$ cat config.mk
export PLATFORM = asap7
export DESIGN_NAME = row_vector_feeder_flat
export DESIGN_NICKNAME = d
export VERILOG_FILES = /design/src/rtl/row_vector_feeder_if.sv /design/src/rtl/row_vector_feeder.sv /design/src/flat_wrapper.sv
export SDC_FILE = /design/constraint.sdc
export NUM_CORES = 1
export LEC_CHECK = 0
export ABC_AREA = 1
export ABC_CLOCK_PERIOD_IN_PS = 220
export BUFFER_PORTS_ARGS = -buffer_cell BUFx3_ASAP7_75t_R
export CORE_AREA = 1 1 37.2 37.4
export CORNER = BC
export DETAILED_ROUTE_END_ITERATION = 7
export DIE_AREA = 0 0 38.2 38.4
export GPL_ROUTABILITY_DRIVEN = 0
export MAX_ROUTING_LAYER = M5
export SYNTH_ARGS = -nofsm -noshare
export SYNTH_HDL_FRONTEND = slang
export SYNTH_SLANG_ARGS = --single-unit
$ cat constraint.sdc
# times in ps, capacitances in fF
create_clock -name clk -period 220 [get_ports clk]
set_input_delay 11 -clock clk [delete_from_list [all_inputs] [get_ports clk]]
set_output_delay 11 -clock clk [all_outputs]
set_load 0.5 [all_outputs]
$ cat src/rtl/row_vector_feeder_if.sv
// Bus bundle between the row/vector feeder, its source memories, the row
// dot-product unit and the result memory.
interface row_vector_feeder_if #(
   parameter int N   = 8,
   parameter int EW  = 32,
   parameter int MMW = 3,
   parameter int RAW = 6,
   parameter int AAW = 9
) ();
   logic             start;
   logic [RAW-1:0]   mult_mem_addr;
   logic [MMW-1:0]   mult_mem_data;
   logic [AAW-1:0]   a_mem_addr;
   logic [N*EW-1:0]  a_mem_data;
   logic [MMW-1:0]   p_mem_addr;
   logic [N*EW-1:0]  p_mem_data;
   logic [N*EW-1:0]  a;
   logic [N*EW-1:0]  p;
   logic [MMW-1:0]   no_of_multiples;
   logic             start_row_by_vector;
   logic             you_can_read;
   logic             I_am_ready;
   logic             decoder_read_now;
   logic [EW-1:0]    result;
   logic             res_we;
   logic [RAW-1:0]   res_addr;
   logic [EW-1:0]    res_data;
   logic             busy;
   logic             done;
   logic             error;

   modport master (
      input  start, mult_mem_data, a_mem_data, p_mem_data, I_am_ready,
             decoder_read_now, result,
      output mult_mem_addr, a_mem_addr, p_mem_addr, a, p, no_of_multiples,
             start_row_by_vector, you_can_read, res_we, res_addr, res_data,
             busy, done, error
   );

   modport slave (
      output start, mult_mem_data, a_mem_data, p_mem_data, I_am_ready,
             decoder_read_now, result,
      input  mult_mem_addr, a_mem_addr, p_mem_addr, a, p, no_of_multiples,
             start_row_by_vector, you_can_read, res_we, res_addr, res_data,
             busy, done, error
   );
endinterface

$ cat src/rtl/row_vector_feeder.sv
// Sequences a full matrix-vector product through the row dot-product unit,
// one row at a time, and writes each row result into the result memory.
//
// state       | meaning
// IDLE        | waiting for start
// FETCH_CNT   | two cycles: address chunk-count memory, then latch count
// START_ROW   | one-cycle start pulse to the row unit
// FETCH_CHUNK | wait for I_am_ready, address A/p chunk memories
// PRESENT     | register chunk data; you_can_read fires the following cycle
// WAIT_RES    | wait for decoder_read_now, capture result
// WRITE       | write captured result at the row index
// DONE        | one-cycle done pulse
module row_vector_feeder #(
   parameter int no_of_elements_in_p_emap_output = 8,
   parameter int element_width                   = 32,
   parameter int multiples_memory_value_width    = 3,
   parameter int no_of_rows                      = 64,
   parameter int row_addr_width                  = 6,
   parameter int a_addr_width                    = 9
) (
   input  logic                 clk,
   input  logic                 reset,
   row_vector_feeder_if.master  bus
);
   localparam int N   = no_of_elements_in_p_emap_output;
   localparam int EW  = element_width;
   localparam int MMW = multiples_memory_value_width;
   localparam int RAW = row_addr_width;
   localparam int AAW = a_addr_width;

   localparam logic [2:0] S_IDLE        = 3'd0;
   localparam logic [2:0] S_FETCH_CNT   = 3'd1;
   localparam logic [2:0] S_START_ROW   = 3'd2;
   localparam logic [2:0] S_FETCH_CHUNK = 3'd3;
   localparam logic [2:0] S_PRESENT     = 3'd4;
   localparam logic [2:0] S_WAIT_RES    = 3'd5;
   localparam logic [2:0] S_WRITE       = 3'd6;
   localparam logic [2:0] S_DONE        = 3'd7;

   logic [2:0]      state_q,    state_d;
   logic            cnt_ph_q,   cnt_ph_d;
   logic [RAW-1:0]  row_q,      row_d;
   logic [AAW-1:0]  a_ptr_q,    a_ptr_d;
   logic [MMW-1:0]  k_q,        k_d;
   logic [MMW-1:0]  nom_q,      nom_d;
   logic [N*EW-1:0] a_q,        a_d;
   logic [N*EW-1:0] p_q,        p_d;
   logic            ycr_q,      ycr_d;
   logic [EW-1:0]   res_data_q, res_data_d;
   logic            error_q,    error_d;
   logic [MMW:0]    k_inc;

   assign k_inc = {1'b0, k_q} + (MMW+1)'(1);

   always_comb begin
      state_d    = state_q;
      cnt_ph_d   = cnt_ph_q;
      row_d      = row_q;
      a_ptr_d    = a_ptr_q;
      k_d        = k_q;
      nom_d      = nom_q;
      a_d        = a_q;
      p_d        = p_q;
      ycr_d      = 1'b0;
      res_data_d = res_data_q;
      error_d    = error_q;

      // A result strobe is only legal in WAIT_RES and not on the last chunk's strobe cycle.
      if (bus.decoder_read_now && ((state_q != S_WAIT_RES) || ycr_q))
         error_d = 1'b1;

      case (state_q)
         S_IDLE: begin
            if (bus.start) begin
               row_d    = '0;
               a_ptr_d  = '0;
               cnt_ph_d = 1'b0;
               state_d  = S_FETCH_CNT;
            end
         end
         S_FETCH_CNT: begin
            if (!cnt_ph_q) begin
               cnt_ph_d = 1'b1;
            end else begin
               cnt_ph_d = 1'b0;
               nom_d    = bus.mult_mem_data;
               if (bus.mult_mem_data == '0) begin
                  res_data_d = '0;
                  state_d    = S_WRITE;
               end else begin
                  state_d = S_START_ROW;
               end
            end
         end
         S_START_ROW: begin
            k_d     = '0;
            state_d = S_FETCH_CHUNK;
         end
         S_FETCH_CHUNK: begin
            if (bus.I_am_ready)
               state_d = S_PRESENT;
         end
         S_PRESENT: begin
            a_d     = bus.a_mem_data;
            p_d     = bus.p_mem_data;
            ycr_d   = 1'b1;
            a_ptr_d = a_ptr_q + AAW'(1);
            k_d     = k_inc[MMW-1:0];
            if (k_inc < {1'b0, nom_q})
               state_d = S_FETCH_CHUNK;
            else
               state_d = S_WAIT_RES;
         end
         S_WAIT_RES: begin
            if (bus.decoder_read_now && !ycr_q) begin
               res_data_d = bus.result;
               state_d    = S_WRITE;
            end
         end
         S_WRITE: begin
            if (row_q == RAW'(no_of_rows - 1)) begin
               state_d = S_DONE;
            end else begin
               row_d    = row_q + RAW'(1);
               cnt_ph_d = 1'b0;
               state_d  = S_FETCH_CNT;
            end
         end
         default: state_d = S_IDLE;
      endcase
   end

   always_ff @(posedge clk or negedge reset) begin
      if (!reset) begin
         state_q    <= S_IDLE;
         cnt_ph_q   <= 1'b0;
         row_q      <= '0;
         a_ptr_q    <= '0;
         k_q        <= '0;
         nom_q      <= '0;
         a_q        <= '0;
         p_q        <= '0;
         ycr_q      <= 1'b0;
         res_data_q <= '0;
         error_q    <= 1'b0;
      end else begin
         state_q    <= state_d;
         cnt_ph_q   <= cnt_ph_d;
         row_q      <= row_d;
         a_ptr_q    <= a_ptr_d;
         k_q        <= k_d;
         nom_q      <= nom_d;
         a_q        <= a_d;
         p_q        <= p_d;
         ycr_q      <= ycr_d;
         res_data_q <= res_data_d;
         error_q    <= error_d;
      end
   end

   assign bus.mult_mem_addr       = row_q;
   assign bus.a_mem_addr          = a_ptr_q;
   assign bus.p_mem_addr          = k_q;
   assign bus.a                   = a_q;
   assign bus.p                   = p_q;
   assign bus.no_of_multiples     = nom_q;
   assign bus.start_row_by_vector = (state_q == S_START_ROW);
   assign bus.you_can_read        = ycr_q;
   assign bus.res_we              = (state_q == S_WRITE);
   assign bus.res_addr            = row_q;
   assign bus.res_data            = res_data_q;
   assign bus.busy                = (state_q != S_IDLE) && (state_q != S_DONE);
   assign bus.done                = (state_q == S_DONE);
   assign bus.error               = error_q;
endmodule

$ cat src/flat_wrapper.sv
// flat-port wrapper written by rule: the top's interface ports become plain ports
module row_vector_feeder_flat 
#(
   parameter int no_of_elements_in_p_emap_output = 8,
   parameter int element_width                   = 32,
   parameter int multiples_memory_value_width    = 3,
   parameter int no_of_rows                      = 64,
   parameter int row_addr_width                  = 6,
   parameter int a_addr_width                    = 9
)
  (clk, reset, bus_start, bus_mult_mem_data, bus_a_mem_data, bus_p_mem_data, bus_I_am_ready, bus_decoder_read_now, bus_result, bus_mult_mem_addr, bus_a_mem_addr, bus_p_mem_addr, bus_a, bus_p, bus_no_of_multiples, bus_start_row_by_vector, bus_you_can_read, bus_res_we, bus_res_addr, bus_res_data, bus_busy, bus_done, bus_error);
  row_vector_feeder_if bus_i ();
  input  logic clk;
  input  logic reset;
  input wire logic [$bits(bus_i.start)-1:0] bus_start;
  input wire logic [$bits(bus_i.mult_mem_data)-1:0] bus_mult_mem_data;
  input wire logic [$bits(bus_i.a_mem_data)-1:0] bus_a_mem_data;
  input wire logic [$bits(bus_i.p_mem_data)-1:0] bus_p_mem_data;
  input wire logic [$bits(bus_i.I_am_ready)-1:0] bus_I_am_ready;
  input wire logic [$bits(bus_i.decoder_read_now)-1:0] bus_decoder_read_now;
  input wire logic [$bits(bus_i.result)-1:0] bus_result;
  output wire logic [$bits(bus_i.mult_mem_addr)-1:0] bus_mult_mem_addr;
  output wire logic [$bits(bus_i.a_mem_addr)-1:0] bus_a_mem_addr;
  output wire logic [$bits(bus_i.p_mem_addr)-1:0] bus_p_mem_addr;
  output wire logic [$bits(bus_i.a)-1:0] bus_a;
  output wire logic [$bits(bus_i.p)-1:0] bus_p;
  output wire logic [$bits(bus_i.no_of_multiples)-1:0] bus_no_of_multiples;
  output wire logic [$bits(bus_i.start_row_by_vector)-1:0] bus_start_row_by_vector;
  output wire logic [$bits(bus_i.you_can_read)-1:0] bus_you_can_read;
  output wire logic [$bits(bus_i.res_we)-1:0] bus_res_we;
  output wire logic [$bits(bus_i.res_addr)-1:0] bus_res_addr;
  output wire logic [$bits(bus_i.res_data)-1:0] bus_res_data;
  output wire logic [$bits(bus_i.busy)-1:0] bus_busy;
  output wire logic [$bits(bus_i.done)-1:0] bus_done;
  output wire logic [$bits(bus_i.error)-1:0] bus_error;
  assign bus_i.start = bus_start;
  assign bus_i.mult_mem_data = bus_mult_mem_data;
  assign bus_i.a_mem_data = bus_a_mem_data;
  assign bus_i.p_mem_data = bus_p_mem_data;
  assign bus_i.I_am_ready = bus_I_am_ready;
  assign bus_i.decoder_read_now = bus_decoder_read_now;
  assign bus_i.result = bus_result;
  assign bus_mult_mem_addr = bus_i.mult_mem_addr;
  assign bus_a_mem_addr = bus_i.a_mem_addr;
  assign bus_p_mem_addr = bus_i.p_mem_addr;
  assign bus_a = bus_i.a;
  assign bus_p = bus_i.p;
  assign bus_no_of_multiples = bus_i.no_of_multiples;
  assign bus_start_row_by_vector = bus_i.start_row_by_vector;
  assign bus_you_can_read = bus_i.you_can_read;
  assign bus_res_we = bus_i.res_we;
  assign bus_res_addr = bus_i.res_addr;
  assign bus_res_data = bus_i.res_data;
  assign bus_busy = bus_i.busy;
  assign bus_done = bus_i.done;
  assign bus_error = bus_i.error;
  row_vector_feeder #(.no_of_elements_in_p_emap_output(no_of_elements_in_p_emap_output), .element_width(element_width), .multiples_memory_value_width(multiples_memory_value_width), .no_of_rows(no_of_rows), .row_addr_width(row_addr_width), .a_addr_width(a_addr_width)) u_core (.clk(clk), .reset(reset), .bus(bus_i));
endmodule
==> results of run 1 <==
cell families after synthesis:
family	count (synthesis)
adder cells (fa/ha/maj)	1
AO/OA/AOI/OAI	585
other	1
flip-flops	571
AND/OR/NAND/NOR	589
buffers and inverters	750
XOR/XNOR	3
cell usage after synthesis, drive strengths merged:
library cell,number
OAI22,32
AOI211,2
TIEHI,1
NOR3,4
XOR2,2
AO22,1
AND3,9
NAND2,28
AND2,6
NAND3,3
NOR2,538
INV,620
DFFASRHQN,571
OA21,4
OR3,1
MAJ,1
AOI21,8
OAI21,16
XNOR2,1
AO21,520
BUF,130
AO32,2
sequential cells by signal, indices dropped and copies added (netlist names):
name and flops:
u_core.bus.a_mem_addr 9, u_core.bus.p 256, u_core.bus.you_can_read 1, u_core.bus.error 1, u_core.cnt_ph_q 1, u_core.state_q 3, u_core.bus.a 256, u_core.bus.p_mem_addr 3
u_core.bus.mult_mem_addr 6, u_core.bus.no_of_multiples 3, u_core.bus.res_data 32
metrics by stage:
stage	util	setup WS (ps)	instance area, um^2
after floorplan	-	28.8	386
after global placement	0.379	15.1	495
after detailed placement	0.379	13.4	495
after CTS	0.442	-0.911	577
after global routing	0.504	-8.73	659
final	0.504	-2.08	659
routing by layer:
| layer | vias up | wire length, um | GRT usage |
|---|---|---|---|
| M1 | 14300 | - | - |
| M2 | 20100 | 4540 | 0.212 |
| M3 | 3375 | 6860 | 0.185 |
| M4 | 727 | 1910 | 0.0431 |
| M5 | 0 | 1030 | 0.0453 |
| M6 | 0 | 0 | - |
| M7 | - | 0 | - |
path summary, 6_finish.rpt:
kind / endpoint / cells past startpoint
min reg2reg: u_core.bus.res_data[8]$_DFFE_PN0P_ / 1
min in group asynchronous: u_core.bus.p[157]$_DFFE_PN0P_ / 6
max in group asynchronous: u_core.bus.a[15]$_DFFE_PN0P_ / 8
min: u_core.bus.p[96]$_DFFE_PN0P_ / 4
max: u_core.bus.p[139]$_DFFE_PN0P_ / 8
max reg2reg: u_core.bus.p[139]$_DFFE_PN0P_ / 8
worst max-delay path, cell delays in order, from the launching register on:
cell and delay [ps]:
DFFASRHQNx1_ASAP7_75t_R 55, NAND2x2_ASAP7_75t_R 13, BUFx3_ASAP7_75t_R 16, NOR2x2_ASAP7_75t_R 8, BUFx6f_ASAP7_75t_R 15, BUFx6f_ASAP7_75t_R 19
BUFx10_ASAP7_75t_R 20, NOR2x1_ASAP7_75t_R 15, AO21x1_ASAP7_75t_R 16
report_power, final:
group	total, W	internal, W	leakage [nW]	switching [W]
combinational	0.00964	0.00567	254	0.00397
clock	0.00322	0.00174	13.9	0.00148
sequential	0.00769	0.00618	63.9	0.00151
total	0.0206	0.0136	332	0.00697
what timing repair did:
item,CTS,global route
hold buffers,914,1097
pin swaps,1,3
cloned,0,0
endpoints found under the hold margin,1087,567
setup buffers,4,4
endpoints found under the setup margin,4,159
layout make-up:
cell class	instances	area [um^2]
fillers	5543	648
repair buffers	3243	259
flip-flops and latches	571	216
multi-input cells	1178	107
inverters	620	27.2
tie cells	571	25.0
clock buffers	54	13.5
well taps	336	9.80
clock inverters	7	1.02
==> flow_results.org, run 1 <==
** Run status
- The run finished, with violations left.
- Violations in the final reports :: negative hold slack, negative setup slack

** STA
- In this run the tightest slew margin relative to its limit is 0.643.
- Count of endpoints failing hold in the final timing report :: 279
- Worst setup slack after layout :: -2.08 ps
- Setup repair after global routing missed its margin :: true
- Final clock period utilization by the worst path :: 1.01
- At the pin with the least slew margin, the transition time is 114 ps.
- Worst hold slack :: -28.8 ps
- Adding up every negative setup slack in the final design gives -4.32 ps.
- The number of slew-limit violations in the final report is 0.
- Maximum operating frequency :: 4.50 GHz
- Setup Viol. Count Final :: 4
- The smallest clock period supported by the final layout is computed as 222 ps.
- Worst setup skew after layout :: 8.13 ps

** Finish
- For this run, the number of standard cells in the final layout without fillers is 6,580.
- Most common cell after layout, fill and taps aside :: BUFx2_ASAP7_75t_R
- Most frequent cells in the layout :: BUFx2_ASAP7_75t_R (2,015), BUFx3_ASAP7_75t_R (1,180), INVx1_ASAP7_75t_R (615)
- In the final layout, the share of cells above drive strength 1 is 0.534.
- 0 antenna diodes ended up in the layout.
- Area Overhead vs Synth :: 82.7%
- Fin nets :: 6,771

** Setup path
- Setup slack on the worst flop-to-flop path :: -2 ps
- Critical path fanouts, max :: 38
- The worst setup path is of the reg2reg kind.
- Kind of launch point of the worst setup path :: flop
- At the worst endpoint, the arrival time is 281 ps.
- Startpoint of the worst setup timing path :: u_core.state_q[1]$_DFFE_PN0P_
- For the worst setup path, the data required time is 279 ps.
- The worst setup path is captured at a flop.
- Startpoint of the most critical register-to-register path :: u_core.state_q[1]$_DFFE_PN0P_

** Floorplan
- After floorplanning, the core was sized to cover 0.00131 mm^2.
- From bottom edge to top edge, the die measures 38.4 um.
- Die Span X :: 38.2 um
- The die covers 0.00147 mm^2.
- I/O Pins :: 1,129
- Number of rows created at floorplan :: 134
- For this configuration, the core starts out at a cell density of 0.276.

** Routing
- The first detailed-routing pass took 4 iterations.
- Average via count per standard cell :: 5.85
- After the first detailed-routing iteration, the DRC count stood at 861.
- The final layout contains routed wiring with a total length of 14.3 mm.
- Drt drc :: 0
- After detailed routing, the average wire length per cell comes to 2.18 um.
- Post-DRT Antenna Nets :: 0
- For this block, the via count after detailed routing is 38,500.

** Global routing
- Global routing finished with a remaining overflow of 0.
- First-pass GRT wire length :: 18.0 mm
- Maximum number of pins on one net before global-route repair :: 62
- Vias in the first global route :: 29,900
- Overall routing resource usage :: 0.128

** Yosys
- Area share of fa/ha/maj cells after synthesis :: 0.000364
- After synthesis the netlist holds a flip-flop and latch count of 571.
- Most area-consuming cells after synthesis :: DFFASRHQNx1_ASAP7_75t_R (60%), NOR2x1_ASAP7_75t_R (13%), AO21x1_ASAP7_75t_R (13%)
- Share of the synthesized area in the top cell type :: 0.600
- Complex-gate fraction of the synthesized area :: 0.150
- After synthesis, the mean cell area works out to 0.144 um^2.
- Gate count after technology mapping :: 2,500
- By area, the combinational part of the netlist is dominated by compound AO/OA/AOI/OAI gates.
- Of the total synthesized cell area, the portion taken by XOR and XNOR cells is 0.00133.
- For this run, the number of Yosys warnings is 1.
- Of the total synthesized cell area, the portion taken by AND, OR, NAND and NOR gates is 0.145.
- The synthesized design spends more area on one cell type than any other, namely DFFASRHQNx1_ASAP7_75t_R.
- Summing every instance area after synthesis gives 361 um^2.
- The share of the Yosys chip area taken by registers is 0.600.
- Yosys cell types :: 29

** Clocking
- Buffers inserted during clock tree synthesis total 34.
- The H-tree was split into 2 levels.
- TritonCTS clock tree :: done
- Maximum number of buffers from clock root to sink :: 3
- Clock latency of the later-clocked register in the worst-skew pair :: 75 ps
- Clock edge transition at the registers on the reported setup and hold paths :: 17 ps
- CTS placed an instance of BUFx8_ASAP7_75t_R at the clock tree root.
- Clock tree synthesis found a total of 571 sinks.

** Place
- In this run the tool buffered the top-level ports with 1,128 buffer cells.
- In this run, placement finished with an instance count of 4,500.
- Detailed placement finished with a half-perimeter wire length of 9.53 mm.

** Power and ir drop
- Worst-case vdd ir drop :: 0.00978 V
- Summed over all cells, the static leakage comes to 332 nW.
- Overall power of the completed layout :: 0.0206 W
- PwrDens :: 31,200 mW/mm^2

** Min path
- Launch instance of the worst min-delay path :: bus_p_mem_data[96]
- Class of the tightest hold or removal check :: in2reg

** Run
- Across the run, the number of max-cap violations was 0.
No activity file was read; power rests on OpenSTA's default activity.
==> run 2, diff against run 1 <==
RECOVER_POWER = 50   (was default)
==> run 2 against run 1 <==
- via count about the same
- final cell count unchanged
- global-route usage unchanged
- highest routed layer unchanged
- the flow still finishes with violations (negative hold slack, negative setup slack)
- critical path depth is the same
- combinational power decreased by 1%
- clock-buffer cell count unchanged
- fmax up 0.86%
- largest cell class unchanged
- flip-flop and latch count unchanged
- sequential power is essentially flat
- largest power group unchanged
- wire length hardly changed
- sequential share of layout area up 0.11 points
==> flow_results.org, run 2 (same netlist as run 1, synthesis figures left out) <==
** Run status
- The run finished, with violations left.
- Violations in the final reports :: negative hold slack, negative setup slack

** Routing
- Before antenna repair, the detailed router went through 4 iterations.
- Using the TritonRoute via totals, the vias-per-cell ratio works out to 5.85.
- Routed length per placed instance :: 2.18 um
- Summing over every cut layer, the via total after detailed routing is 38,500.
- Number of violations reported at the end of detailed-routing iteration 0 :: 818
- Sum of routed wire length over all layers :: 14.3 mm
- Post-DRT Antenna Nets :: 0
- For this run, design rule violations remaining after detail routing come to 0.

** Setup path
- Critical path fanouts, max :: 38
- Critical path capture point type :: flop
- STA puts the critical path data required time at 276 ps.
- Kind of launch point of the worst setup path :: flop
- Most used cell along the critical path :: BUFx3_ASAP7_75t_R
- The signal on the critical path passes through NAND2x2, BUFx3, NOR2x2, BUFx6f, BUFx3, BUFx10, NOR2x1, AO21x1.
- For this run, the slowest stage of the critical path takes 55 ps.
- For the worst setup path, the data arrival time is 276 ps.
- For this design, the slowest cell found on the critical path is DFFASRHQNx1_ASAP7_75t_R.
- The critical path is of the reg2reg type.

** Min path
- Class of the tightest hold or removal check :: in2reg

** Place
- Input and output buffers added on the ports amount to 1,128.
- Once detailed placement completed, the half-perimeter wirelength came to 9.53 mm.

** Clocking
- Number of clock buffers inserted by TritonCTS :: 34
- Clock edge transition at the registers on the reported setup and hold paths :: 18 ps
- Number of sinks handled by clock tree synthesis :: 571
- Maximum number of buffers from clock root to sink :: 3
- CTS built an H-tree with a depth of 2.
- At the later pin of the worst-skew pair, clock insertion delay measures 75 ps.
- Clk root buf :: BUFx8_ASAP7_75t_R
- TritonCTS clock tree :: done

** Power and ir drop
- Combinational share of power :: 0.466
- Sequential power share :: 0.377
- For this design the total switching power over the nets is 0.00695 W.
- The share of total power dissipated in the clock network is 0.157.
- The internal portion of the total power is 0.0135 W.
- For this design the static power due to leakage is 329 nW.
- Of the total power, the share spent switching nets is 0.340.
- Worst-case vdd ir drop :: 0.00964 V
- PwrDens :: 31,100 mW/mm^2
- The design draws 0.0204 W.

** Finish
- In the final design database the tool counted 6,771 nets.
- Diode insertion count for antenna repair :: 0
- Compared with the post-synthesis result, the final layout area differs by 82.1%.
- Ratio of cells with drive above 1 in the final layout :: 0.534
- Most common cell after layout, fill and taps aside :: BUFx2_ASAP7_75t_R
- Most frequent cells in the layout :: BUFx2_ASAP7_75t_R (2,125), BUFx3_ASAP7_75t_R (1,079), INVx1_ASAP7_75t_R (615)

** STA
- At the pin with the least slew margin, the transition time is 189 ps.
- The hold violation total from the final report came to 279.
- The number of slew-limit violations in the final report came to 0.
- Headroom to the max-slew limit came out at 0.409.
- The clock arrives with 7.99 ps of skew.
- Setup slack on the critical path of the routed design comes to -0.181 ps.
- For the finished layout, the period the worst path requires is 220 ps.
- Setup Viol. Count Final :: 2
- Of the available clock period, the critical path in the final layout requires 1.00.
- Worst hold slack :: -29.2 ps
- Setup repair after global routing could not meet its margin everywhere.
- Maximum operating frequency :: 4.54 GHz

** Global routing
- The first global-routing pass estimated 18.0 mm of wire.
- Overall routing resource usage :: 0.128
- After global routing the overflow that remains totals 0.
- Maximum number of pins on one net before global-route repair :: 62
- The number of global-route vias before repair is 29,900.

** Floorplan
- Measured along the x axis, the die boundary spans 38.2 um.
- Core Area :: 0.00131 mm^2
- The die covers 0.00147 mm^2.
- DIE HEIGHT :: 38.4 um
- The initial utilization of the core area, before any placement, comes to 0.276.
- The floorplan has 134 rows.
- I/O Pins :: 1,129

** Run
- Max-cap viol count :: 0
[run 2: cell count changes in the layout (fill, tap and decap cells not counted)]
cell	change
BUFx6f_ASAP7_75t_R	-8
BUFx12_ASAP7_75t_R	-1
BUFx2_ASAP7_75t_R	+110
BUFx3_ASAP7_75t_R	-101
[run 2: metal layers]
metal | vias up | routed length, um | global-route usage
M3 | 3402 | 6840 | 0.185
M6 | 0 | 0 | -
M7 | - | 0 | -
M2 | 20100 | 4530 | 0.212
M4 | 729 | 1930 | 0.0431
M1 | 14300 | - | -
M5 | 0 | 1030 | 0.0453
[run 2: worst paths after layout]
path,from,end,slack (ps),cells past startpoint
max,u_core.state_q[1]$_DFFE_PN0P_,u_core.bus.a[86]$_DFFE_PN0P_,-0.2,8
min,bus_p_mem_data[96],u_core.bus.p[96]$_DFFE_PN0P_,-29,4
max reg2reg,u_core.state_q[1]$_DFFE_PN0P_,u_core.bus.a[86]$_DFFE_PN0P_,-0.2,8
min reg2reg,u_core.bus.res_data[8]$_DFFE_PN0P_,u_core.bus.res_data[8]$_DFFE_PN0P_,38,1
max in group asynchronous,reset,u_core.bus.a[15]$_DFFE_PN0P_,48,8
min in group asynchronous,reset,u_core.bus.p[157]$_DFFE_PN0P_,18,6
[run 2: layout make-up]
| class | count | area, um^2 |
|---|---|---|
| Tap cell | 336 | 9.80 |
| Clock inverter | 7 | 1.02 |
| Timing Repair Buffer | 3243 | 256 |
| Sequential cell | 571 | 216 |
| Inverter | 620 | 27.2 |
| Multi-Input combinational cell | 1178 | 107 |
| Clock buffer | 54 | 13.5 |
| Tie cell | 571 | 25.0 |
| Fill cell | 5606 | 650 |
[run 2: repair_timing]
item,CTS,global route
setup endpoints to repair,4,159
hold endpoints to repair,1087,567
hold buffers,914,1097
pin swaps,1,3
setup buffers,4,4
[run 2: per-stage QoR]
stage	instances	setup TNS (ps)	instance area, um^2	utilization	worst slack [ps]
2_1_floorplan	3070	0	386	-	28.8
3_3_place_gp	4500	0	495	0.379	15.1
3_5_place_dp	4500	0	495	0.379	13.4
4_1_cts	5479	-0.911	577	0.442	-0.911
5_1_grt	6580	-185	657	0.502	-8.73
6_report	6580	-0.343	657	0.502	-0.181
[run 2: power groups by stage]
stage / combinational [W] / clock [W] / sequential (W)
floorplan: 0.00466 / 0 / 0.00746
global placement: 0.00839 / 0 / 0.00772
detailed placement: 0.00845 / 0 / 0.00770
CTS: 0.00898 / 0.00325 / 0.00764
global route: 0.00991 / 0.00336 / 0.00777
finish: 0.00952 / 0.00322 / 0.00769
[run 2: critical path: cells and delay by family, from the launching register on]
family | cells | cell delay (ps)
buffers and inverters | 4 | 73
flip-flops | 1 | 55
AO/OA/AOI/OAI | 1 | 14
AND/OR/NAND/NOR | 3 | 35
